### src/rtl/ps2_pkg.sv
// Shared PS/2 definitions: receiver state encoding, frame geometry and the
// odd-parity helper that both the receiver and a future transmitter use.
package ps2_pkg;

  localparam int FRAME_BITS    = 11;
  localparam int PS2_DATA_BITS = FRAME_BITS - 3;

  typedef enum logic [1:0] {
    IDLE,
    DATA,
    PARITY,
    STOP
  } rx_state_t;

  // Parity bit that makes data plus parity contain an odd number of ones.
  function automatic logic odd_parity(input logic [PS2_DATA_BITS-1:0] data);
    return ~^data;
  endfunction

endpackage

### src/rtl/ps2_sync_filter.sv
// Two-flop synchroniser followed by a FILTER_LEN-sample glitch filter for an
// asynchronous PS/2 line; outputs the filtered level and a one-cycle fall pulse.
module ps2_sync_filter #(
  parameter int FILTER_LEN = 8
) (
  input  logic clk_i,
  input  logic reset_ni,
  input  logic i_line,
  output logic o_level,
  output logic o_fall
);

  logic [1:0]            r_sync;
  logic [FILTER_LEN-1:0] r_hist;
  logic                  r_level;
  logic                  r_level_d;

  // The level only moves once the whole history agrees; anything shorter holds.
  always_ff @(posedge clk_i or negedge reset_ni) begin
    if (!reset_ni) begin
      r_sync    <= 2'b11;
      r_hist    <= '1;
      r_level   <= 1'b1;
      r_level_d <= 1'b1;
    end else begin
      r_sync    <= {r_sync[0], i_line};
      r_hist    <= {r_hist[FILTER_LEN-2:0], r_sync[1]};
      r_level_d <= r_level;
      if (&r_hist) begin
        r_level <= 1'b1;
      end else if (~|r_hist) begin
        r_level <= 1'b0;
      end
    end
  end

  assign o_level = r_level;
  assign o_fall  = r_level_d & ~r_level;

endmodule

### src/rtl/ps2_rx.sv
// PS/2 device-to-host byte receiver: deserialises 11-bit frames and emits a
// one-cycle valid, parity-error or frame-error strobe per completed frame.
module ps2_rx
  import ps2_pkg::*;
#(
  parameter int FILTER_LEN     = 8,
  parameter int TIMEOUT_CYCLES = 20000
) (
  input  logic                     clk_i,
  input  logic                     reset_ni,
  input  logic                     ps2_clk_i,
  input  logic                     ps2_data_i,
  output logic [PS2_DATA_BITS-1:0] data_o,
  output logic                     valid_o,
  output logic                     parity_err_o,
  output logic                     frame_err_o
);

  localparam int TW = $clog2(TIMEOUT_CYCLES);
  localparam int CW = $clog2(PS2_DATA_BITS);
  localparam logic [TW-1:0] TMO_LAST = TW'(TIMEOUT_CYCLES - 2);
  localparam logic [CW-1:0] LAST_BIT = CW'(PS2_DATA_BITS - 1);

  rx_state_t r_state;
  rx_state_t w_next_state;

  logic [1:0]               r_data_sync;
  logic [CW-1:0]            r_bit_cnt;
  logic [PS2_DATA_BITS-1:0] r_shift;
  logic                     r_parity;
  logic [TW-1:0]            r_tmo;

  logic w_clk_level;
  logic w_clk_fall;
  logic w_fall;
  logic w_data;
  logic w_timeout;
  logic w_valid_nxt;
  logic w_perr_nxt;
  logic w_ferr_nxt;

  ps2_sync_filter #(
    .FILTER_LEN(FILTER_LEN)
  ) u_clk_filter (
    .clk_i   (clk_i),
    .reset_ni(reset_ni),
    .i_line  (ps2_clk_i),
    .o_level (w_clk_level),
    .o_fall  (w_clk_fall)
  );

  assign w_fall    = w_clk_fall & ~w_clk_level;
  assign w_data    = r_data_sync[1];
  assign w_timeout = (r_state != IDLE) && !w_fall && (r_tmo == TMO_LAST);

  always_ff @(posedge clk_i or negedge reset_ni) begin
    if (!reset_ni) begin
      r_state <= IDLE;
    end else begin
      r_state <= w_next_state;
    end
  end

  always_comb begin
    w_next_state = r_state;
    if (w_fall) begin
      case (r_state)
        IDLE:    if (!w_data) w_next_state = DATA;
        DATA:    if (r_bit_cnt == LAST_BIT) w_next_state = PARITY;
        PARITY:  w_next_state = STOP;
        STOP:    w_next_state = IDLE;
        default: w_next_state = IDLE;
      endcase
    end
    if (w_timeout) begin
      w_next_state = IDLE;
    end
  end

  // A bad stop bit outranks a parity fault, so only one strobe ever fires.
  always_comb begin
    w_valid_nxt = 1'b0;
    w_perr_nxt  = 1'b0;
    w_ferr_nxt  = w_timeout;
    if (w_fall && (r_state == STOP)) begin
      if (!w_data) begin
        w_ferr_nxt = 1'b1;
      end else if (r_parity != odd_parity(r_shift)) begin
        w_perr_nxt = 1'b1;
      end else begin
        w_valid_nxt = 1'b1;
      end
    end
  end

  always_ff @(posedge clk_i or negedge reset_ni) begin
    if (!reset_ni) begin
      r_data_sync  <= 2'b11;
      r_bit_cnt    <= '0;
      r_shift      <= '0;
      r_parity     <= 1'b0;
      r_tmo        <= '0;
      data_o       <= '0;
      valid_o      <= 1'b0;
      parity_err_o <= 1'b0;
      frame_err_o  <= 1'b0;
    end else begin
      r_data_sync  <= {r_data_sync[0], ps2_data_i};
      valid_o      <= w_valid_nxt;
      parity_err_o <= w_perr_nxt;
      frame_err_o  <= w_ferr_nxt;
      if (w_valid_nxt) begin
        data_o <= r_shift;
      end
      if (w_fall) begin
        case (r_state)
          IDLE: r_bit_cnt <= '0;
          DATA: begin
            r_shift   <= {w_data, r_shift[PS2_DATA_BITS-1:1]};
            r_bit_cnt <= r_bit_cnt + 1'b1;
          end
          PARITY:  r_parity <= w_data;
          default: ;
        endcase
      end
      if ((r_state == IDLE) || w_fall || w_timeout) begin
        r_tmo <= '0;
      end else begin
        r_tmo <= r_tmo + 1'b1;
      end
    end
  end

endmodule

### config.mk
export PLATFORM = ihp-sg13g2
export DESIGN_NAME = ps2_rx
export DESIGN_NICKNAME = d
export VERILOG_FILES = /design/src/rtl/ps2_pkg.sv /design/src/rtl/ps2_sync_filter.sv /design/src/rtl/ps2_rx.sv
export SDC_FILE = /design/constraint.sdc
export NUM_CORES = 1
export LEC_CHECK = 0
export BUFFER_PORTS_ARGS = -buffer_cell sg13g2_buf_2
export CORE_UTILIZATION = 30
export CTS_CLUSTER_SIZE = 7
export DETAILED_ROUTE_END_ITERATION = 8
export GPL_ROUTABILITY_DRIVEN = 0
export GPL_TIMING_DRIVEN = 0
export PLACE_DENSITY = 0.48
export SYNTH_ARGS = -nofsm -noshare
export SYNTH_HDL_FRONTEND = slang
export SYNTH_SLANG_ARGS = --single-unit
### constraint.sdc
create_clock -name clk_i -period 1.05 [get_ports clk_i]
set_input_delay 0.21 -clock clk_i [delete_from_list [all_inputs] [get_ports clk_i]]
set_output_delay 0.21 -clock clk_i [all_outputs]
set_load 0.02 [all_outputs]
==> results of run 1 <==
## cells by family (layout without fill, tap and decap cells)
logic type / Yosys count / after routing / synth area share
AO/OA/AOI/OAI: 14 / 14 / 0.0342
XOR/XNOR: 21 / 21 / 0.0746
buffers and inverters: 12 / 73 / 0.0209
flip-flops: 54 / 54 / 0.647
multiplexers: 18 / 18 / 0.0799
AND/OR/NAND/NOR: 64 / 64 / 0.143
## metrics by stage
step,setup TNS (ns),instances
6_report,-0.524,244
5_1_grt,-1.89,244
4_1_cts,-0.644,243
3_5_place_dp,-5.95,209
3_3_place_gp,-7.74,197
2_1_floorplan,-0.0895,183
## synthesized netlist by cell type (all sizes together)
library cell	count	share of area
dfrbpq	54	0.65
nor3	5	0.011
a21o	3	0.0093
and3	1	0.0031
nand2	7	0.012
nor2	17	0.031
a21oi	6	0.013
xnor2	10	0.036
and2	4	0.0089
nand4	7	0.019
nand3	6	0.013
or2	2	0.0044
xor2	11	0.039
and4	4	0.014
o21ai	4	0.0089
nand2b	8	0.018
inv	8	0.011
a22oi	1	0.0027
nor4	2	0.0053
buf	4	0.010
mux2	18	0.080
nor2b	1	0.0031
## registers in the layout (all words and copies together) (netlist names)
register and count:
u_clk_filter.r_hist 8, r_bit_cnt 3, r_tmo 15, data_o 8
u_clk_filter.o_level 1, r_shift 8, r_state 2, r_parity 1
frame_err_o 1, u_clk_filter.r_sync 2, r_data_sync 2, valid_o 1
u_clk_filter.r_level_d 1, parity_err_o 1
## repair_timing
item / in CTS / in global routing
pin swaps: 13 / 16
endpoints found under the setup margin: 33 / 39
setup buffers: 23 / 4
gates resized for setup: 22 / 23
## per-layer routing
layer / track usage / routed length [um] / part of all wire
Metal2: 0.0903 / 3130 / 0.54
Metal3: 0.0623 / 2640 / 0.46
Metal4: 0 / 7 / 0.0012
Metal5: 0 / 0 / 0
## cell type report
type,instances,area share
Buffer,1,0.00488
Sequential cell,54,0.551
Clock buffer,13,0.0330
Multi-Input combinational cell,117,0.295
Clock inverter,2,0.00225
Inverter,8,0.00900
Timing Repair Buffer,49,0.105
## power groups by stage
| stage | clock network (mW) | registers, mW | logic (mW) |
|---|---|---|---|
| 6_report | 0.812 | 2.81 | 0.142 |
| 4_1_cts | 0.852 | 2.81 | 0.100 |
| 5_1_grt | 0.924 | 2.81 | 0.157 |
| 3_5_place_dp | 0 | 2.85 | 0.0855 |
| 2_1_floorplan | 0 | 2.85 | 0.0339 |
| 3_3_place_gp | 0 | 2.85 | 0.0739 |
## path summary, 6_finish.rpt
kind	from	to	slack, ns	cells past startpoint
setup / recovery	r_shift[0]$_DFFE_PN0P_	data_o[5]$_DFFE_PN0P_	-0.07	6
max in group asynchronous	reset_ni	r_data_sync[0]$_DFF_PN1_	0.37	3
hold / removal	ps2_clk_i	u_clk_filter.r_sync[0]$_DFF_PN1_	0.08	2
setup reg to reg	r_shift[0]$_DFFE_PN0P_	data_o[5]$_DFFE_PN0P_	-0.07	6
hold reg to reg	u_clk_filter.r_sync[1]$_DFF_PN1_	u_clk_filter.r_hist[0]$_DFF_PN1_	0.20	0
min in group asynchronous	reset_ni	r_shift[0]$_DFFE_PN0P_	0.34	2
==> out/metrics.yaml, run 1 <==
pwr:
  p_int_mw: 3.23
  p_total_mw: 3.77
  power.leakage_nw: 547
  switchingPower_mw: 0.536
  clockPowerShare: 0.215
  p_seq_frac: 0.747
  power_frac_comb: 0.038
  peakVddDrop_uv: 4770
  switching_share: 0.142
  p_per_area_nw_per_um2: 779
timing:
  worst_slack_ns: -0.0719
  hold_viol: 0
  setup_viol: 9
  period_needed_ns: 1.12
  grt_setup_unrepaired: "true"
  tightest_slew_ns: 0.258
  whs_ns: 0.0780
  maxSlewHeadroom: 0.897
  slew_violations: 0
  fmax_mhz: 891
  timing.final.crit_share: 1.07
  fanout_violations: 0
  skew_ns: 0.00831
floorplan:
  die_w_um: 152
  core_area_um2: 13200
  io_pins: 15
  initial_core_util: 0.310
  die_y_um: 152
  tap_cells: 0
  fp.dieArea_um2: 23000
  placementRows: 30
drt:
  detail-route-antenna-nets: 0
  initialDrtViolationCount: 73
  vias_per_cell: 5.69
  drt-total-wl_mm: 5.78
  drc: 0
  wl_per_cell_um: 23.7
  dr.pass1.iters: 4
  via_count: 1388
critical_path:
  slowest_delay_ns: 0.22
  crit_family: "XOR/XNOR gates"
  cp-start-kind: "flip-flop"
  cp_max_fo: 8
  critical_path.most_common_cell: "xnor2_1"
  worst-path-buf-inv: 1
  arrival_ns: 1.24
  path_class: "reg2reg"
  end_kind: "flip-flop"
  path_cells: "xnor2_1, xnor2_1, xnor2_1, mux2_2, buf_8, mux2_1"
  cp.required_ns: 1.17
  crit_slowest_cell: "mux2_2"
placement:
  dpl_cell_area_um2: 4310
  place_ws_ns: -0.362
  numPortBuffers: 14
  dp_hpwl_mm: 3.91
cells_and_area:
  nFillCells: 822
  final_core_util: 0.367
  area_growth_syn_to_layout_pct: 18.3
  layout.nets: 244
  multi_input_area_um2: 1430
  regArea_um2: 2670
  diodes: 0
  final_common_cell: "dfrbpq_1"
  final_cell_area_um2: 4840
  final_cell_mix: "dfrbpq_1, buf_1, mux2_1, buf_2, nor2_2"
  layout-drive-gt1-share: 0.266
cts:
  h-tree-depth: 3
  root_buffer: "buf_4"
  clkSlewWorstSetupHoldPaths_ns: 0.05
  ctsHoldBuffers: 0
  insertion_delay_ns: 0.24
  cts.sinks: 54
  clockBufferDepth: 2
  cts_inserted_buffers: 9
  cts_tree: "built"
run_status:
  violations: "setup timing"
  status: "complete, but fails checks"
logic_synthesis:
  synth_cell_type_count: 24
  synth_nets: 187
  syn_area_um2: 4090
  synthCells: 183
  yosys_warnings: 1
  postSynthAreaPerCell_um2: 22.3
  synth-seq-cells: 54
  ys_seq_area_frac: 0.647
global_route:
  antenna_found_initial: 0
  grt_pass1_vias: 1530
  grt_usage: 0.0373
  grt_first_pass_wirelength_mm: 9.65
  grt_max_degree: 9
  grt_overflow: 0
min_path:
  hp-class: "in2reg"
run:
  cap_violations: 0
Power figures use the tool's default switching activity.
==> run 2, diff against run 1 <==
- CELL_PAD_IN_SITES_DETAIL_PLACEMENT: default -> 1
- CELL_PAD_IN_SITES_GLOBAL_PLACEMENT: default -> 1
- PLACE_DENSITY: 0.48 -> 0.55
==> run 2 against run 1 <==
- the run still ends with setup timing unresolved
- clock power down 0.6%
- final cell count up 7.4%
- flip-flop and latch count unchanged
- via count up 6.8%
- core utilization up 0.52 points
- highest routed layer unchanged
- global-route usage up 0.20 points
- hold slack better by 0.00077 ns
- clock skew down 0.0015 ns
- clock-buffer cell count unchanged
- first-iteration DRC count up 4.1%
==> out/metrics.yaml, run 2 (synthesized netlist as in run 1, its figures left out) <==
floorplan:
  tap_cells: 0  # unchanged
  die_w_um: 152  # unchanged
  placementRows: 30  # unchanged
  initial_core_util: 0.310  # unchanged
  core_area_um2: 13200  # unchanged
  fp.dieArea_um2: 23000  # unchanged
  io_pins: 15  # unchanged
  die_y_um: 152  # unchanged
global_route:
  grt_pass1_vias: 1637  # was 1530
  antenna_found_initial: 0  # unchanged
  grt_usage: 0.0394  # was 0.0373
  grt_overflow: 0  # unchanged
  grt_max_degree: 9  # unchanged
  grt_first_pass_wirelength_mm: 10.4  # was 9.65 mm
drt:
  dr_wl_metal4_um: 36  # was 7 um
  wl_per_cell_um: 24.4  # was 23.7 um
  metal3_length_mm: 2.66  # was 2.64 mm
  initialDrtViolationCount: 76  # was 73
  vias_per_cell: 5.66  # was 5.69
  metal2_length_mm: 3.69  # was 3.13 mm
  detail-route-antenna-nets: 0  # unchanged
  via_count: 1482  # was 1388
  drc: 0  # unchanged
  dr.pass1.iters: 5  # was 4
  drt-total-wl_mm: 6.38  # was 5.78 mm
cts:
  insertion_delay_ns: 0.23  # was 0.24 ns
  cts_inserted_buffers: 9  # unchanged
  root_buffer: "buf_4"  # unchanged
  clkSlewWorstSetupHoldPaths_ns: 0.05  # about the same
  cts.sinks: 54  # unchanged
  cts_tree: "built"  # unchanged
  clockBufferDepth: 2  # unchanged
  h-tree-depth: 3  # unchanged
cells_and_area:
  area_growth_syn_to_layout_pct: 20.0  # was 18.3%
  final_cell_mix: "buf_1, dfrbpq_1, buf_2"  # was dfrbpq_1, buf_1, mux2_1, buf_2, nor2_2
  final_common_cell: "buf_1"  # was dfrbpq_1
  final_core_util: 0.372  # was 0.367
  largest_register_ffs: 15  # unchanged
  nFillCells: 902  # was 822
  diodes: 0  # unchanged
  layout.nets: 262  # was 244
  layout-drive-gt1-share: 0.263  # was 0.266
  top_register: "r_tmo"  # unchanged
pwr:
  p_per_area_nw_per_um2: 760  # was 779 nW/um2
  power.leakage_nw: 518  # was 547 nW
  peakVddDrop_uv: 5030  # was 4770 uV
  p_total_mw: 3.73  # was 3.77 mW
critical_path:
  cp-start-kind: "flip-flop"  # unchanged
  path_class: "reg2reg"  # unchanged
  end_kind: "flip-flop"  # unchanged
  ff2ff_path_depth: 6  # unchanged
  arrival_ns: 1.30  # was 1.24 ns
  cp_max_fo: 8  # unchanged
  cp.required_ns: 1.17  # about the same
timing:
  period_needed_ns: 1.18  # was 1.12 ns
  skew_ns: 0.00676  # was 0.00831 ns
  tightest_slew_ns: 0.258  # about the same
  maxSlewHeadroom: 0.897  # about the same
  timing.final.crit_share: 1.12  # was 1.07
  hold_viol: 0  # unchanged
  fmax_mhz: 848  # was 891 MHz
  fanout_violations: 0  # unchanged
  grt_setup_unrepaired: "true"  # unchanged
  setup_viol: 10  # was 9
  worst_slack_ns: -0.130  # was -0.0719 ns
  slew_violations: 0  # unchanged
min_path:
  hp-class: "in2reg"  # unchanged
  hold_path_depth: 2  # unchanged
run:
  cap_violations: 0  # unchanged
run_status:
  violations: "setup timing"  # unchanged
  status: "complete, but fails checks"  # unchanged
placement:
  dp_hpwl_mm: 4.00  # was 3.91 mm
  numPortBuffers: 14  # unchanged
[run 2: cell types whose count changed in the layout (fill, tap and decap cells not counted)]
cell,change
nor2_2,-2
nor2_1,+2
buf_8,-2
buf_16,-1
dfrbpq_2,+6
buf_1,+18
buf_2,+3
dfrbpq_1,-6
[run 2: critical path, cell delays in order, from the launching register on]
cell,delay [ns]
dfrbpq_2,0.21
xnor2_1,0.10
xnor2_1,0.11
xnor2_1,0.18
mux2_2,0.24
buf_8,0.10
mux2_1,0.13
[run 2: timing repair]
action                                  CTS  global route
pin swaps                                12            22
hold buffers                              0             0
setup buffers                            33            13
resized for setup                        30            16
endpoints found under the setup margin   28            36
[run 2: cell type report]
type / count / area (um2) / share of cell area
Buffer: 1 / 9.07 / 0.00185
Clock inverter: 2 / 10.9 / 0.00222
Clock buffer: 13 / 160 / 0.0325
Inverter: 8 / 43.5 / 0.00888
Sequential cell: 54 / 2680 / 0.545
Multi-Input combinational cell: 117 / 1420 / 0.290
Timing Repair Buffer: 67 / 586 / 0.119
[run 2: metrics by stage]
stage | cell area (um2) | std cells | TNS, ns | worst slack, ns | hold WS, ns
after global routing | 4910 | 262 | -2.39 | -0.183 | 0.0541
after floorplan | 4100 | 183 | -0.0895 | -0.0112 | 0.184
final | 4910 | 262 | -1.13 | -0.130 | 0.0788
after global placement | 4230 | 197 | -7.83 | -0.153 | 0.185
after detailed placement | 4310 | 209 | -5.87 | -0.362 | 0.185
after CTS | 4780 | 251 | -0.568 | -0.0719 | 0.0607
[run 2: path summary, 6_finish.rpt]
path                                               start                                to  slack, ns
max in group asynchronous                       reset_ni          r_data_sync[1]$_DFF_PN1_       0.34
worst max register to register    r_shift[0]$_DFFE_PN0P_             data_o[6]$_DFFE_PN0P_      -0.13
worst min-delay path                           ps2_clk_i  u_clk_filter.r_sync[0]$_DFF_PN1_       0.08
worst min register to register  r_data_sync[0]$_DFF_PN1_          r_data_sync[1]$_DFF_PN1_       0.20
worst max-delay path              r_shift[0]$_DFFE_PN0P_             data_o[6]$_DFFE_PN0P_      -0.13
min in group asynchronous                       reset_ni            r_shift[0]$_DFFE_PN0P_       0.38
[run 2: report_power, final]
group	internal (mW)	switching, mW	total (mW)
combinational	0.0425	0.0637	0.106
sequential	2.80	0.0179	2.82
clock	0.365	0.442	0.807
[run 2: metal layers]
metal,track usage,vias to the layer above,share of wire
Metal5,0,-,0
Metal4,0,0,0.0056
Metal3,0.0613,10,0.42
Metal2,0.101,648,0.58
Metal1,-,824,-
